--- src/rtl/ram_word_loader.sv ---
// Byte-stream to 64-bit word packer that fills consecutive RAM locations.
// Byte k of each word lands in bits [8k+7:8k]; all outputs are registered.
module ram_word_loader #(
    parameter int DATA_W   = 64,
    parameter int ADDR_W   = 8,
    parameter int MAX_ADDR = 225
) (
    input  logic              clock,
    input  logic              reset,
    input  logic              start,
    input  logic [ADDR_W-1:0] base_addr,
    input  logic [ADDR_W-1:0] word_count,
    input  logic [7:0]        byte_in,
    input  logic              byte_valid,
    output logic              byte_ready,
    output logic [ADDR_W-1:0] ram_address,
    output logic [DATA_W-1:0] ram_in,
    output logic              ram_write,
    output logic              busy,
    output logic              done,
    output logic              error
);

    localparam int BYTES = DATA_W / 8;
    localparam int IDX_W = (BYTES > 1) ? $clog2(BYTES) : 1;
    localparam logic [ADDR_W:0] LIMIT = (ADDR_W+1)'(MAX_ADDR);

    typedef enum logic [1:0] {IDLE, COLLECT, WRITE, DONE} state_t;

    state_t            state, state_n;
    logic [ADDR_W-1:0] addr_q;
    logic [ADDR_W-1:0] rem_q;
    logic [DATA_W-1:0] word_q;
    logic [DATA_W-1:0] word_n;
    logic [IDX_W-1:0]  idx_q;
    logic [ADDR_W:0]   last_addr;
    logic              cnt_zero;
    logic              range_bad;
    logic              accept;
    logic              xfer;
    logic              last_byte;

    // One bit wider than the address so a job running off the top never wraps.
    assign last_addr = {1'b0, base_addr} + {1'b0, word_count}
                     - {{ADDR_W{1'b0}}, 1'b1};
    assign cnt_zero  = (word_count == '0);
    assign range_bad = !cnt_zero && (last_addr > LIMIT);
    assign accept    = (state == IDLE) && start && !cnt_zero && !range_bad;
    assign xfer      = byte_valid && byte_ready;
    assign last_byte = (idx_q == IDX_W'(BYTES - 1));

    always_comb begin
        word_n = word_q;
        if (xfer)
            word_n[{idx_q, 3'b000} +: 8] = byte_in;
    end

    always_comb begin
        state_n = state;
        unique case (state)
            IDLE: begin
                if (start && cnt_zero)
                    state_n = DONE;
                else if (accept)
                    state_n = COLLECT;
            end
            COLLECT: begin
                if (xfer && last_byte)
                    state_n = WRITE;
            end
            WRITE: begin
                state_n = (rem_q == ADDR_W'(1)) ? DONE : COLLECT;
            end
            DONE: begin
                state_n = IDLE;
            end
            default: state_n = IDLE;
        endcase
    end

    always_ff @(posedge clock or posedge reset) begin
        if (reset)
            state <= IDLE;
        else
            state <= state_n;
    end

    always_ff @(posedge clock or posedge reset) begin
        if (reset) begin
            byte_ready  <= 1'b0;
            ram_address <= '0;
            ram_in      <= '0;
            ram_write   <= 1'b0;
            busy        <= 1'b0;
            done        <= 1'b0;
            error       <= 1'b0;
            addr_q      <= '0;
            rem_q       <= '0;
            word_q      <= '0;
            idx_q       <= '0;
        end else begin
            byte_ready <= (state_n == COLLECT);
            ram_write  <= (state_n == WRITE);
            busy       <= (state_n == COLLECT) || (state_n == WRITE);
            done       <= (state_n == DONE);
            error      <= (state == IDLE) && start && range_bad;
            if (accept) begin
                addr_q <= base_addr;
                rem_q  <= word_count;
                idx_q  <= '0;
            end
            if (xfer) begin
                word_q <= word_n;
                idx_q  <= last_byte ? '0 : idx_q + IDX_W'(1);
            end
            if (xfer && last_byte) begin
                ram_in      <= word_n;
                ram_address <= addr_q;
            end
            if (state == WRITE) begin
                addr_q <= addr_q + ADDR_W'(1);
                rem_q  <= rem_q - ADDR_W'(1);
            end
        end
    end

endmodule

--- config.mk ---
export PLATFORM = asap7
export DESIGN_NAME = ram_word_loader
export DESIGN_NICKNAME = d
export VERILOG_FILES = /design/src/rtl/ram_word_loader.sv
export SDC_FILE = /design/constraint.sdc
export NUM_CORES = 1
export LEC_CHECK = 0
export BUFFER_PORTS_ARGS = -buffer_cell BUFx2_ASAP7_75t_R
export CAP_MARGIN = 0
export CORE_MARGIN = 2
export CORE_UTILIZATION = 48
export CORNER = BC
export DETAILED_ROUTE_END_ITERATION = 8
export MAX_ROUTING_LAYER = M5
export PLACE_DENSITY_LB_ADDON = 0.25
export SLEW_MARGIN = 20
export SYNTH_ARGS = -nofsm -noshare
export SYNTH_HDL_FRONTEND = slang
export SYNTH_SLANG_ARGS = --single-unit
--- constraint.sdc ---
# times in ps, capacitances in fF
create_clock -name clock -period 360 [get_ports clock]
set_input_delay 72 -clock clock [delete_from_list [all_inputs] [get_ports clock]]
set_output_delay 72 -clock clock [all_outputs]
set_load 0.5 [all_outputs]
Word level (Yosys, flattened, before mapping)
Cells that the tools add are included.
{ "totals": {"mem_bits_rw": 0, "latch_bits": 0, "romBits": 0, "out_inout_bits": 77, "regBits": 162, "memories": 0} }
{ "op_classes": {"n_div": 0, "muxes": 14, "n_addsub": 6, "n_shift": 2, "n_reduce_logical": 15, "bitwise_logic": 0, "n_mul": 0, "n_lt_le_gt_ge": 1, "eq_ne": 8} }
{ "ops": {"columns": ["op", "count"], "rows": [
  ["$bwmux 64", 1],
  ["$mux 64", 1],
  ["$shift 8x8->64 const A", 1],
  ["$shiftx 8x8->64", 1],
  ["$mux 8", 4],
  ["$add 8x8->9", 1],
  ["$gt 9x8->1 const B", 1],
  ["$mux 3", 3],
  ["$sub 9x1->9 const B", 1],
  ["$add 8x1->8 const B", 1],
  ["$eq 2x2->1 const B", 4],
  ["$eq 8x1->1 const B", 1],
  ["$logic_and 1x1->1", 8],
  ["$logic_not 8->1", 1],
  ["$mux 2", 4],
  ["$neg 6->8", 1],
  ["$pmux 2 s4", 1],
  ["$sub 8x1->8 const B", 1],
  ["$eq 2x1->1 const B", 2],
  ["$reduce_bool 2->1", 2],
  ["$add 3x1->3 const B", 1],
  ["$eq 3x3->1 const B", 1],
  ["$logic_not 1->1", 2],
  ["$logic_not 2->1", 1],
  ["$logic_or 1x1->1", 1]
]} }

Longest topological paths before layout
Gate-level depths: netlist (run 1).
{ "logic_depth": {"depth_word": 11, "ltp_mapped": 10, "mapped_depth_nobuf": 8} }

Least setup slack after synthesis (run 1)
Ideal clock, no wire load.
{ "synth_timing": {"path_kind": "input to register", "from": "input port word_count[1]", "to": "register rem_q[2]", "arrival_ps": 293.4, "slack_ps": 51.9, "stages": 10, "cell_sequence": "BUFx6f > OA211x2 > OA33x2 > OA211x2 > AO221x1 > XNOR2x1 > OA211x2 > BUFx6f > OAI21x1 > AO222x2"} }
{ "synth_between": {"elab_chain_cells": 7, "word_cells_on_any_way": 10, "classes_between": "add/sub: 2; order compare: 1; reduce/logical: 7"} }
{ "synth_lines": {"columns": ["item", "line_no", "rtl"], "rows": [
  ["start, declared", "12", "input logic [ADDR_W-1:0] word_count,"],
  ["$add 8x8->9", "44", "assign last_addr = {1'b0, base_addr} + {1'b0, word_count}"],
  ["$sub 9x1->9", "45", "- {{ADDR_W{1'b0}}, 1'b1};"],
  ["$gt 9x8->1", "47", "assign range_bad = !cnt_zero && (last_addr > LIMIT);"],
  ["$logic_and 1x1->1", "47", null],
  ["$logic_not 1->1", "48", "assign accept = (state == IDLE) && start && !cnt_zero && !range_bad;"],
  ["$logic_and 1x1->1 *", "48", null],
  ["$reduce_bool 2->1 (no source line) *", null, null],
  ["end signal, assigned", "109", "rem_q <= word_count;"],
  ["end signal, assigned", "122", "rem_q <= rem_q - ADDR_W'(1);"],
  ["end, declared", "32", "logic [ADDR_W-1:0] rem_q;"]
]} }
Mark *: on every way between the ends. The rest lies on a longest branch, timed or not.
A chain may end at the register's enable or synchronous reset.

Worst setup path after layout (run 1)
{ "layout_timing": {"from": "input port base_addr[1]", "to": "register addr_q[3]"} }
{ "layout_between": {"elab_chain_cells": 7} }
{ "layout_lines": {"columns": ["item", "line_no", "rtl"], "rows": [
  ["start, declared", "11", "input logic [ADDR_W-1:0] base_addr,"],
  ["$add 8x8->9", "44", null],
  ["$sub 9x1->9", "45", null],
  ["$gt 9x8->1", "47", null],
  ["$logic_and 1x1->1", "47", null],
  ["$logic_not 1->1", "48", null],
  ["$logic_and 1x1->1", "48", null],
  ["$reduce_bool 2->1 (no source line)", null, null],
  ["end signal, assigned", "108", "addr_q <= base_addr;"],
  ["end signal, assigned", "121", "addr_q <= addr_q + ADDR_W'(1);"],
  ["end, declared", "31", "logic [ADDR_W-1:0] addr_q;"]
]} }
No other way between the ends.

==> results of run 1 <==
## area by class of cell
cell class	instances	area share (%)
clock buffers	22	3.32
inverters	105	3.56
repair buffers	114	6.69
well taps	110	2.47
clock inverters	8	0.696
flip-flops and latches	154	45.0
multi-input cells	434	33.1
tie cells	154	5.19
## sequential cells by signal, summed over array words and instances (netlist names), 2 cells and up
signal and cells:
addr_q 8, idx_q 3, ram_address 8, ram_in 64, rem_q 8, state 2, word_q 56
## how the worst max path moves through the flow
stage | depth (start not counted) | startpoint | slack [ps] | end
2_1_floorplan | 10 | word_count[1] | 52 | rem_q[2]
3_3_place_gp | 10 | word_count[1] | 20 | addr_q[3]
3_5_place_dp | 10 | base_addr[1] | 18 | addr_q[5]
4_1_cts | 10 | base_addr[1] | 79 | addr_q[5]
5_1_grt | 10 | base_addr[1] | 72 | addr_q[5]
6_report | 10 | base_addr[1] | 73 | addr_q[3]
## power groups by stage
stage / registers, W / clock network, W / logic (W)
finish: 0.00134 / 0.000599 / 0.00108
global route: 0.00136 / 0.000625 / 0.00115
CTS: 0.00134 / 0.000605 / 0.00109
detailed placement: 0.00135 / 0 / 0.00109
global placement: 0.00135 / 0 / 0.00108
floorplan: 0.00132 / 0 / 0.000847
## stage by stage
step,cells,hold slack [ps],power (W),util (%)
detailed placement,1071,38.4,0.00244,55.7
CTS,1101,29.1,0.00304,58.0
global route,1101,28.3,0.00313,58.0
finish,1101,27.3,0.00302,58.0
floorplan,897,37.0,0.00217,-
global placement,1071,38.1,0.00243,55.7
## cell families after synthesis
kind of cell             share of synthesized area [%]
AO/OA/AOI/OAI                                     20.1
flip-flops                                        53.1
other                                           0.0398
adder cells (fa/ha/maj)                          0.119
buffers and inverters                             7.77
AND/OR/NAND/NOR                                   17.0
XOR/XNOR                                          1.76
## cell usage after synthesis, types with 2 or more instances
cell	count	area, um^2
AND2x2	8	0.700
OR4x1	5	0.510
OA21x2	99	10.1
OA211x2	6	0.700
AOI21x1	3	0.350
AO21x2	8	0.816
AO22x1	2	0.262
BUFx6f	4	0.583
OR3x1	23	2.01
NOR2x1	39	3.41
NAND2x1	96	8.40
OR2x2	14	1.22
AOI22x1	2	0.292
AO32x1	10	1.17
AO221x1	3	0.437
AO21x1	49	4.29
INVx1	105	4.59
AND4x1	11	1.12
AND3x1	11	0.962
DFFASRHQNx1	154	58.4
XNOR2x2	7	1.12
OAI21x1	24	2.80
AO222x2	2	0.350
XOR2x2	4	0.642
BUFx2	45	3.28
## layout by cell type (no fill, tap or decap), types with 3 or more instances in the layout
cell type,count
INVx1,104
OA21x2,99
OA211x2,6
OR3x1,23
BUFx6f,4
AND3x1,11
OAI21x1,24
XNOR2x2,7
DFFASRHQNx1,154
AOI21x1,3
AO21x1,49
NOR2x1,38
AND4x1,11
XOR2x2,4
AO32x1,10
OR2x2,14
BUFx10,16
BUFx3,6
NAND2x1,96
AO221x1,3
INVx3,5
AND2x2,8
BUFx12,3
AO21x2,8
OR4x1,5
TIEHIx1,154
BUFx2,105
## layer usage
| layer | GRT usage (%) | share of wire, % |
|---|---|---|
| M7 | - | 0 |
| M6 | - | 0 |
| M5 | 1.99 | 2.9 |
| M4 | 2.59 | 11 |
| M3 | 13.4 | 47 |
| M2 | 16.6 | 39 |
==> metrics.yaml, run 1 <==
status:
  status: "finished clean"
finish:
  seqCellArea_um2: 58.4
  finalNetCount: 1008
  drive_above_1_share_pct: 30.1
  design_area_um2: 130
  fillers: 1224
  multi_input_area_um2: 43.0
  antennaDiodeCount: 0
  area_growth_pct: 18.2
setup_path:
  critPathMaxFanout: 24
  cp_slowest_stage_delay_ps: 38
  critPathKind: "input port to flip-flop"
  critPathBufInv: 2
  crit_top_cell: "OA211x2"
  regToRegEndpoint: "ram_in[13]"
  cp_slowest_cell: "OA211x2"
  arrival_ps: 340
  r2r_slack_ps: 92
  r2r_cells: 6
  cp-end-kind: "flip-flop"
  worstPathRequired_ps: 413
  cpLargestDelayFamily: "compound AO/OA/AOI/OAI gates"
  crit_chain: "BUFx2, OA211x2, OA33x2, OA211x2, AO221x1, XNOR2x1, OA211x2, BUFx6f, AO32x1, AO21x2"
  worstReg2RegStart: "idx_q[0]"
  startpoint_type: "input port"
place:
  place_area_um2: 125
  hpwl_um: 1530
  gp_congestion: 0.589
  place_ws_ps: 18.1
  io_buffers: 104
power_and_ir_drop:
  p_clk_share_pct: 19.9
  p_seq_share_pct: 44.4
  p_per_area_nw_per_um2: 23200
  combPwrFrac_pct: 35.7
  internal-power_w: 0.00208
  p_leak_nw: 65.0
  vdd_drop_max_v: 0.00625
  p_sw_share_pct: 31.2
  power.switching_w: 0.000940
detailed_routing:
  avgViaCountPerCell: 6.55
  num_vias: 7208
  wire_per_inst_um: 1.90
  wl_m2_um: 811
  drc: 0
  final_antenna_net_count: 0
  wl_m4_um: 227
  first_pass_iters: 3
  wl_um: 2100
  drt_iter0_drc: 158
  route.m3.wl_um: 994
timing:
  maxSlewViolCount: 0
  hold_viol_final: 0
  max_slew_margin_pct: 47.3
  max_freq_ghz: 3.48
  fin_ws_ps: 72.5
  rsz0062_at_grt: "false"
  setup_viol: 0
  finalCriticalPeriod_ps: 287
  setup-tns-final_ps: 0
  worst_slew_pin_slew_ps: 169
  skew_ps: 4.15
  period_share_pct: 79.9
clock_tree:
  root_buffer: "BUFx4"
  postCtsSetupBuffers: 0
  path_clk_slew_ps: 13
  cts_resized: 0
  numCtsBuffers: 17
  cts_tree: "done"
  holdBufCountCts: 0
  cts_sinks: 154
  clockBufferDepth: 2
  h-tree-depth: 4
  clk_latency_ps: 62
global_route:
  track_usage_pct: 9.15
  grt_pass1_vias: 6307
  grt_start_max_net_pins: 76
  grt-ovfl-total: 0
  grt_pass1_wl_um: 3310
yosys:
  ys.flop_type: "DFFASRHQNx1"
  seq_area_frac_synth_pct: 53.1
  syn_area_per_cell_um2: 0.148
  syn_area_um2: 110
  yosysUniqueCellTypes: 35
  syn-instance-count: 744
  ys_ff_latch: 154
  synthArstFlopShare_pct: 100
  yosys_warnings: 1
floorplan:
  core-area_um2: 224
  die_h_um: 19.1
  die_x_um: 19.1
  fp-row-count: 55
  io_pins: 105
  die_area_um2: 366
  start_util_pct: 49.1
min_path:
  min_path_type: "input port to asynchronous set/reset pin"
job:
  cap_violations: 0
No activity file was read; power rests on OpenSTA's default activity.
==> inputs of run 2 (changes only) <==
--- a/config.mk
+++ b/config.mk
@@ -5,6 +5,7 @@
 export SDC_FILE = /design/constraint.sdc
 export NUM_CORES = 1
 export LEC_CHECK = 0
+export ABC_AREA = 1
 export BUFFER_PORTS_ARGS = -buffer_cell BUFx2_ASAP7_75t_R
 export CAP_MARGIN = 0
 export CORE_MARGIN = 2
==> constraint.sdc (replaced) <==
# times in ps, capacitances in fF
create_clock -name clock -period 250 [get_ports clock]
set_input_delay 50 -clock clock [delete_from_list [all_inputs] [get_ports clock]]
set_output_delay 50 -clock clock [all_outputs]
set_load 0.5 [all_outputs]
==> run 2 against run 1 <==
Compared with the run above: power up 52%; critical path type is now flip-flop to flip-flop; core utilization increased by 2.0 points; sequential cell count unchanged; synthesized area increased by 4.1%; critical path depth is 5 lower; register-to-register slack worse by 61 ps.
==> metrics.yaml, run 2 <==
timing:
  setup-tns-final_ps: 0
  skew_ps: 7.61
  hold_viol_final: 0
  period_share_pct: 87.3
  max_slew_margin_pct: 62.0
  finalCriticalPeriod_ps: 218
  setup_viol: 0
  maxSlewViolCount: 0
  worst_slew_pin_slew_ps: 121
  rsz0062_at_grt: "false"
  max_freq_ghz: 4.58
finish:
  fin_util_pct: 60.0
  instances_no_fill: 1228
  mostFrequentLayoutCells: "NOR2x1 (155), DFFASRHQNx1 (154), TIEHIx1 (154)"
  fillers: 1232
  layout_commonest_cell: "NOR2x1"
  drive_above_1_share_pct: 23.4
  finalNetCount: 1131
  largest_reg_flops: 64
  top_regs: "ram_in (64), word_q (56)"
  antennaDiodeCount: 0
  area_growth_pct: 21.7
  top_register: "ram_in"
floorplan:
  core-area_um2: 232
  fp-row-count: 56
  io_pins: 105
  die_h_um: 19.4
  die_area_um2: 378
  die_x_um: 19.4
  start_util_pct: 49.3
setup_path:
  worstReg2RegStart: "idx_q[1]"
  r2r_slack_ps: 32
  crit_chain: "NOR2x1, AND3x4, BUFx3, NOR2x1, AO21x1"
  cp_slowest_stage_delay_ps: 55
  worstPathRequired_ps: 297
  arrival_ps: 265
  critPathKind: "flip-flop to flip-flop"
  cp-end-kind: "flip-flop"
  crit_top_cell: "NOR2x1"
  critPathMaxFanout: 48
  startpoint_type: "flip-flop"
  r2r_cells: 5
  cp_slowest_cell: "DFFASRHQNx1"
  regToRegEndpoint: "ram_in[14]"
status:
  status: "finished clean"
detailed_routing:
  first_pass_iters: 4
  final_antenna_net_count: 0
  drc: 0
  wl_um: 2180
  num_vias: 7406
  avgViaCountPerCell: 6.03
  wire_per_inst_um: 1.77
  drt_iter0_drc: 229
yosys:
  yosysMostFrequentCell: "NOR2x1"
  yosysUniqueCellTypes: 28
  synth_top_cell_by_area: "DFFASRHQNx1"
  yosys_warnings: 1
  synth.area.top_cells: "DFFASRHQNx1 (51%), NOR2x1 (12%), AO21x1 (11%), INVx1 (5.4%), NAND2x2 (2.8%)"
  syn_area_per_cell_um2: 0.140
  syn_area_um2: 114
  seq_area_frac_synth_pct: 51.0
  ys.flop_type: "DFFASRHQNx1"
  synthTopCellsByCount: "NOR2x1 (156), DFFASRHQNx1 (154), AO21x1 (142), INVx1 (142), BUFx2 (39)"
  synthArstFlopShare_pct: 100
  syn-instance-count: 816
  ys_ff_latch: 154
  synth_top_area_share_pct: 51.0
clock_tree:
  clk_latency_ps: 65
  cts_sinks: 154
  holdBufCountCts: 0
  root_buffer: "BUFx4"
  postCtsSetupBuffers: 0
  cts_resized: 0
  h-tree-depth: 4
  numCtsBuffers: 17
  cts_tree: "done"
  clockBufferDepth: 2
  path_clk_slew_ps: 12
job:
  cap_violations: 0
place:
  hpwl_um: 1640
  place_inst: 1196
  gp_congestion: 0.574
  io_buffers: 104
power_and_ir_drop:
  p_per_area_nw_per_um2: 32900
  power_w: 0.00458
  p_leak_nw: 67.5
  vdd_drop_max_v: 0.00955
global_route:
  grt_start_max_net_pins: 49
  grt_pass1_vias: 6780
  track_usage_pct: 9.22
  grt-ovfl-total: 0
  grt_pass1_wl_um: 3490
min_path:
  min_path_type: "input port to asynchronous set/reset pin"
-- run 2: cell count changes after synthesis, moves of 14 or more --
cell / previous run / this run
NOR2x1: 39 / 156
AO21x1: 49 / 142
OR2x2: 14 / 0
OA21x2: 99 / 7
AOI21x1: 3 / 17
INVx1: 105 / 142
NAND2x2: 0 / 22
NAND2x1: 96 / 30
OR3x1: 23 / 0
AND3x1: 11 / 26
-- run 2: layout make-up --
class	instances	area, um^2	area share [%]
Clock buffer	24	4.61	3.31
Clock inverter	8	0.671	0.482
Timing Repair Buffer	156	12.5	9.01
Tie cell	154	6.74	4.84
Inverter	144	6.39	4.59
Tap cell	112	3.27	2.35
Sequential cell	154	58.4	41.9
Multi-Input combinational cell	476	46.6	33.5
-- run 2: routing by layer --
layer  GRT usage, %  wire length [um]
M4             2.59               209
M7                -                 0
M6                -                 0
M5             1.74                58
M2             16.9               883
M3             13.4              1030
-- run 2: worst max-delay path, delay by kind of cell (launching register included) --
| kind | cells | cell delay [ps] |
|---|---|---|
| buffers and inverters | 1 | 45 |
| flip-flops | 1 | 55 |
| AO/OA/AOI/OAI | 1 | 14 |
| AND/OR/NAND/NOR | 3 | 72 |
-- run 2: kinds of logic after synthesis --
| logic type | Yosys count | synth area share [%] |
|---|---|---|
| flip-flops | 154 | 51.0 |
| other | 1 | 0.0382 |
| AND/OR/NAND/NOR | 265 | 21.9 |
| buffers and inverters | 185 | 8.35 |
| AO/OA/AOI/OAI | 189 | 15.6 |
| adder cells (fa/ha/maj) | 1 | 0.115 |
| XOR/XNOR | 21 | 3.00 |
-- run 2: through the flow --
step	hold WS, ps	cell area, um^2	setup slack [ps]
floorplan	43.5	121	-19.6
global placement	44.4	134	-20.8
detailed placement	44.7	134	-23.0
CTS	3.74	139	36.9
global route	2.31	139	24.7
finish	3.26	139	31.6
-- run 2: how the worst max path moves through the flow --
stage                       endpoint           from  slack (ps)
after floorplan            addr_q[5]  word_count[2]         -20
after global placement     addr_q[6]  word_count[3]         -21
after detailed placement   addr_q[4]  word_count[3]         -23
after CTS                  addr_q[4]  word_count[3]          37
after global routing      ram_in[12]       idx_q[1]          25
final                     ram_in[14]       idx_q[1]          32
-- run 2: where the power goes --
group	internal (W)	leakage (nW)	switching, W
sequential	0.00160	18.1	0.000283
clock	0.000525	4.81	0.000367
combinational	0.000922	44.6	0.000883
==> inputs of run 3 (changes only) <==
--- a/config.mk
+++ b/config.mk
@@ -13,7 +13,7 @@
 export CORNER = BC
 export DETAILED_ROUTE_END_ITERATION = 8
 export MAX_ROUTING_LAYER = M5
-export PLACE_DENSITY_LB_ADDON = 0.25
+export PLACE_DENSITY = 0.7
 export SLEW_MARGIN = 20
 export SYNTH_ARGS = -nofsm -noshare
 export SYNTH_HDL_FRONTEND = slang
==> run 3 against run 2 <==
Compared with the run above: combinational power is essentially flat; worst setup slack lost 5.3 ps; clock power shrank 4.7%; routed wire length grew 0.78%; sequential share of layout area shrank 0.40 points; final area grew 0.96%; largest cell class unchanged; critical path type unchanged; sequential cell count is the same; non-clock buffer count grew 5; die area is the same; clock skew shrank 2.1 ps; sequential power is essentially flat; maximum frequency shrank 2.4%.
==> metrics.yaml, run 3 (same netlist as run 2, synthesis figures left out) <==
power_and_ir_drop:
  p_leak_nw: 67.6
  p_seq_share_pct: 41.5
  p_sw_share_pct: 35.1
  power_w: 0.00454
  combPwrFrac_pct: 39.7
  p_per_area_nw_per_um2: 32300
  vdd_drop_max_v: 0.00939
  power.switching_w: 0.00159
  p_clk_share_pct: 18.7
  internal-power_w: 0.00295
finish:
  seqCellArea_um2: 58.4
  top_regs: "ram_in (64), word_q (56)"
  finalNetCount: 1136
  drive_above_1_share_pct: 23.7
  fin_util_pct: 60.6
  antennaDiodeCount: 0
  layout_commonest_cell: "NOR2x1"
  area_growth_pct: 22.8
  fillers: 1289
  largest_reg_flops: 64
  top_register: "ram_in"
  multi_input_area_um2: 46.6
  mostFrequentLayoutCells: "NOR2x1 (155), DFFASRHQNx1 (154), TIEHIx1 (154)"
setup_path:
  regToRegEndpoint: "ram_in[17]"
  worstPathRequired_ps: 298
  critPathBufInv: 1
  crit_top_cell: "NOR2x1"
  cp-end-kind: "flip-flop"
  cpLargestDelayFamily: "simple AND/OR/NAND/NOR gates"
  cp_slowest_stage_delay_ps: 56
  arrival_ps: 271
  startpoint_type: "flip-flop"
  cp_slowest_cell: "DFFASRHQNx1"
  cp-startpoint: "idx_q[1]"
  r2r_slack_ps: 26
  worstReg2RegStart: "idx_q[1]"
  r2r_cells: 5
  cp.depth: 5
  critPathMaxFanout: 66
  critPathKind: "flip-flop to flip-flop"
  worstSetupEndpoint: "ram_in[17]"
  crit_chain: "NOR2x1, AND3x4, BUFx6f, NOR2x1, AO21x1"
timing:
  hold-worst-slack_ps: 12.4
  finalCriticalPeriod_ps: 224
  maxSlewViolCount: 0
  setup_viol: 0
  worst_slew_pin_slew_ps: 112
  max_slew_margin_pct: 64.9
  max_freq_ghz: 4.47
  skew_ps: 5.48
  period_share_pct: 89.5
  rsz0062_at_grt: "false"
  hold_viol_final: 0
clock_tree:
  h-tree-depth: 4
  root_buffer: "BUFx4"
  postCtsSetupBuffers: 0
  holdBufCountCts: 0
  cts_tree: "done"
  numCtsBuffers: 17
  path_clk_slew_ps: 17
  cts_resized: 0
  clk_latency_ps: 64
  cts_sinks: 154
  clockBufferDepth: 2
detailed_routing:
  drt_iter0_drc: 297
  final_antenna_net_count: 0
  num_vias: 7533
  avgViaCountPerCell: 6.11
  drc: 0
  wire_per_inst_um: 1.78
  first_pass_iters: 4
  wl_um: 2190
floorplan:
  core-area_um2: 232
  die_area_um2: 378
  io_pins: 105
  fp-row-count: 56
  die_h_um: 19.4
  die_x_um: 19.4
  start_util_pct: 49.3
global_route:
  grt-ovfl-total: 0
  grt_start_max_net_pins: 67
  grt_pass1_wl_um: 3490
  track_usage_pct: 9.20
  grt_pass1_vias: 6641
min_path:
  min_path_type: "input port to flip-flop"
  hold_depth: 4
place:
  gp_congestion: 0.582
  io_buffers: 104
  hpwl_um: 1610
status:
  status: "finished clean"
job:
  cap_violations: 0
-- run 3: cell types whose count changed in the layout (fill, tap and decap cells not counted) --
| cell | previous run | this run |
|---|---|---|
| BUFx12 | 2 | 0 |
| CKINVDCx5p33 | 0 | 4 |
| INVx3 | 4 | 2 |
| BUFx3 | 45 | 49 |
| INVx5 | 1 | 5 |
| CKINVDCx6p67 | 0 | 2 |
| INVx4 | 5 | 4 |
| BUFx8 | 4 | 0 |
-- run 3: how the worst min path moves through the flow --
| stage | start | to | slack (ps) |
|---|---|---|---|
| floorplan | word_q[32] | word_q[32] | 43 |
| global placement | word_q[32] | word_q[32] | 45 |
| detailed placement | word_q[44] | word_q[44] | 45 |
| CTS | reset | addr_q[5] | 3 |
| global route | word_count[0] | rem_q[0] | 10 |
| finish | word_count[0] | rem_q[0] | 12 |
-- run 3: metrics by stage --
step	setup WS (ps)	TNS [ps]	cells	area [um^2]
2_1_floorplan	-19.6	-226	969	121
3_3_place_gp	-21.8	-397	1200	134
6_report	26.4	0	1233	141
4_1_cts	29.3	0	1232	140
3_5_place_dp	-24.1	-433	1200	134
5_1_grt	19.8	0	1233	141
-- run 3: layout make-up --
type / instances / area share [%]
repair buffers: 161 / 9.22
well taps: 112 / 2.32
flip-flops and latches: 154 / 41.5
multi-input cells: 476 / 33.2
clock buffers: 17 / 2.40
tie cells: 154 / 4.79
clock inverters: 15 / 2.01
inverters: 144 / 4.54
-- run 3: worst min-delay path, delay by kind of cell --
kind,cells,cell delay [ps]
AOI/OAI and AO/OA,2,22
buffers and inverters,1,13
and+or+nand+nor,1,5
-- run 3: power groups by stage --
stage	Sequential [W]	Combinational, W	Clock (W)
after floorplan	0.00188	0.00138	0
after global placement	0.00190	0.00180	0
after detailed placement	0.00191	0.00181	0
after CTS	0.00189	0.00182	0.000858
after global routing	0.00191	0.00191	0.000892
final	0.00188	0.00180	0.000850
-- run 3: routing by layer --
layer | global-route usage, % | vias to the layer above | routed length [um]
M3 | 13.2 | 393 | 1030
M2 | 17.2 | 4140 | 885
M5 | 1.89 | 0 | 66
M6 | - | 0 | 0
M4 | 2.39 | 68 | 213
M7 | - | - | 0
M1 | - | 2932 | -
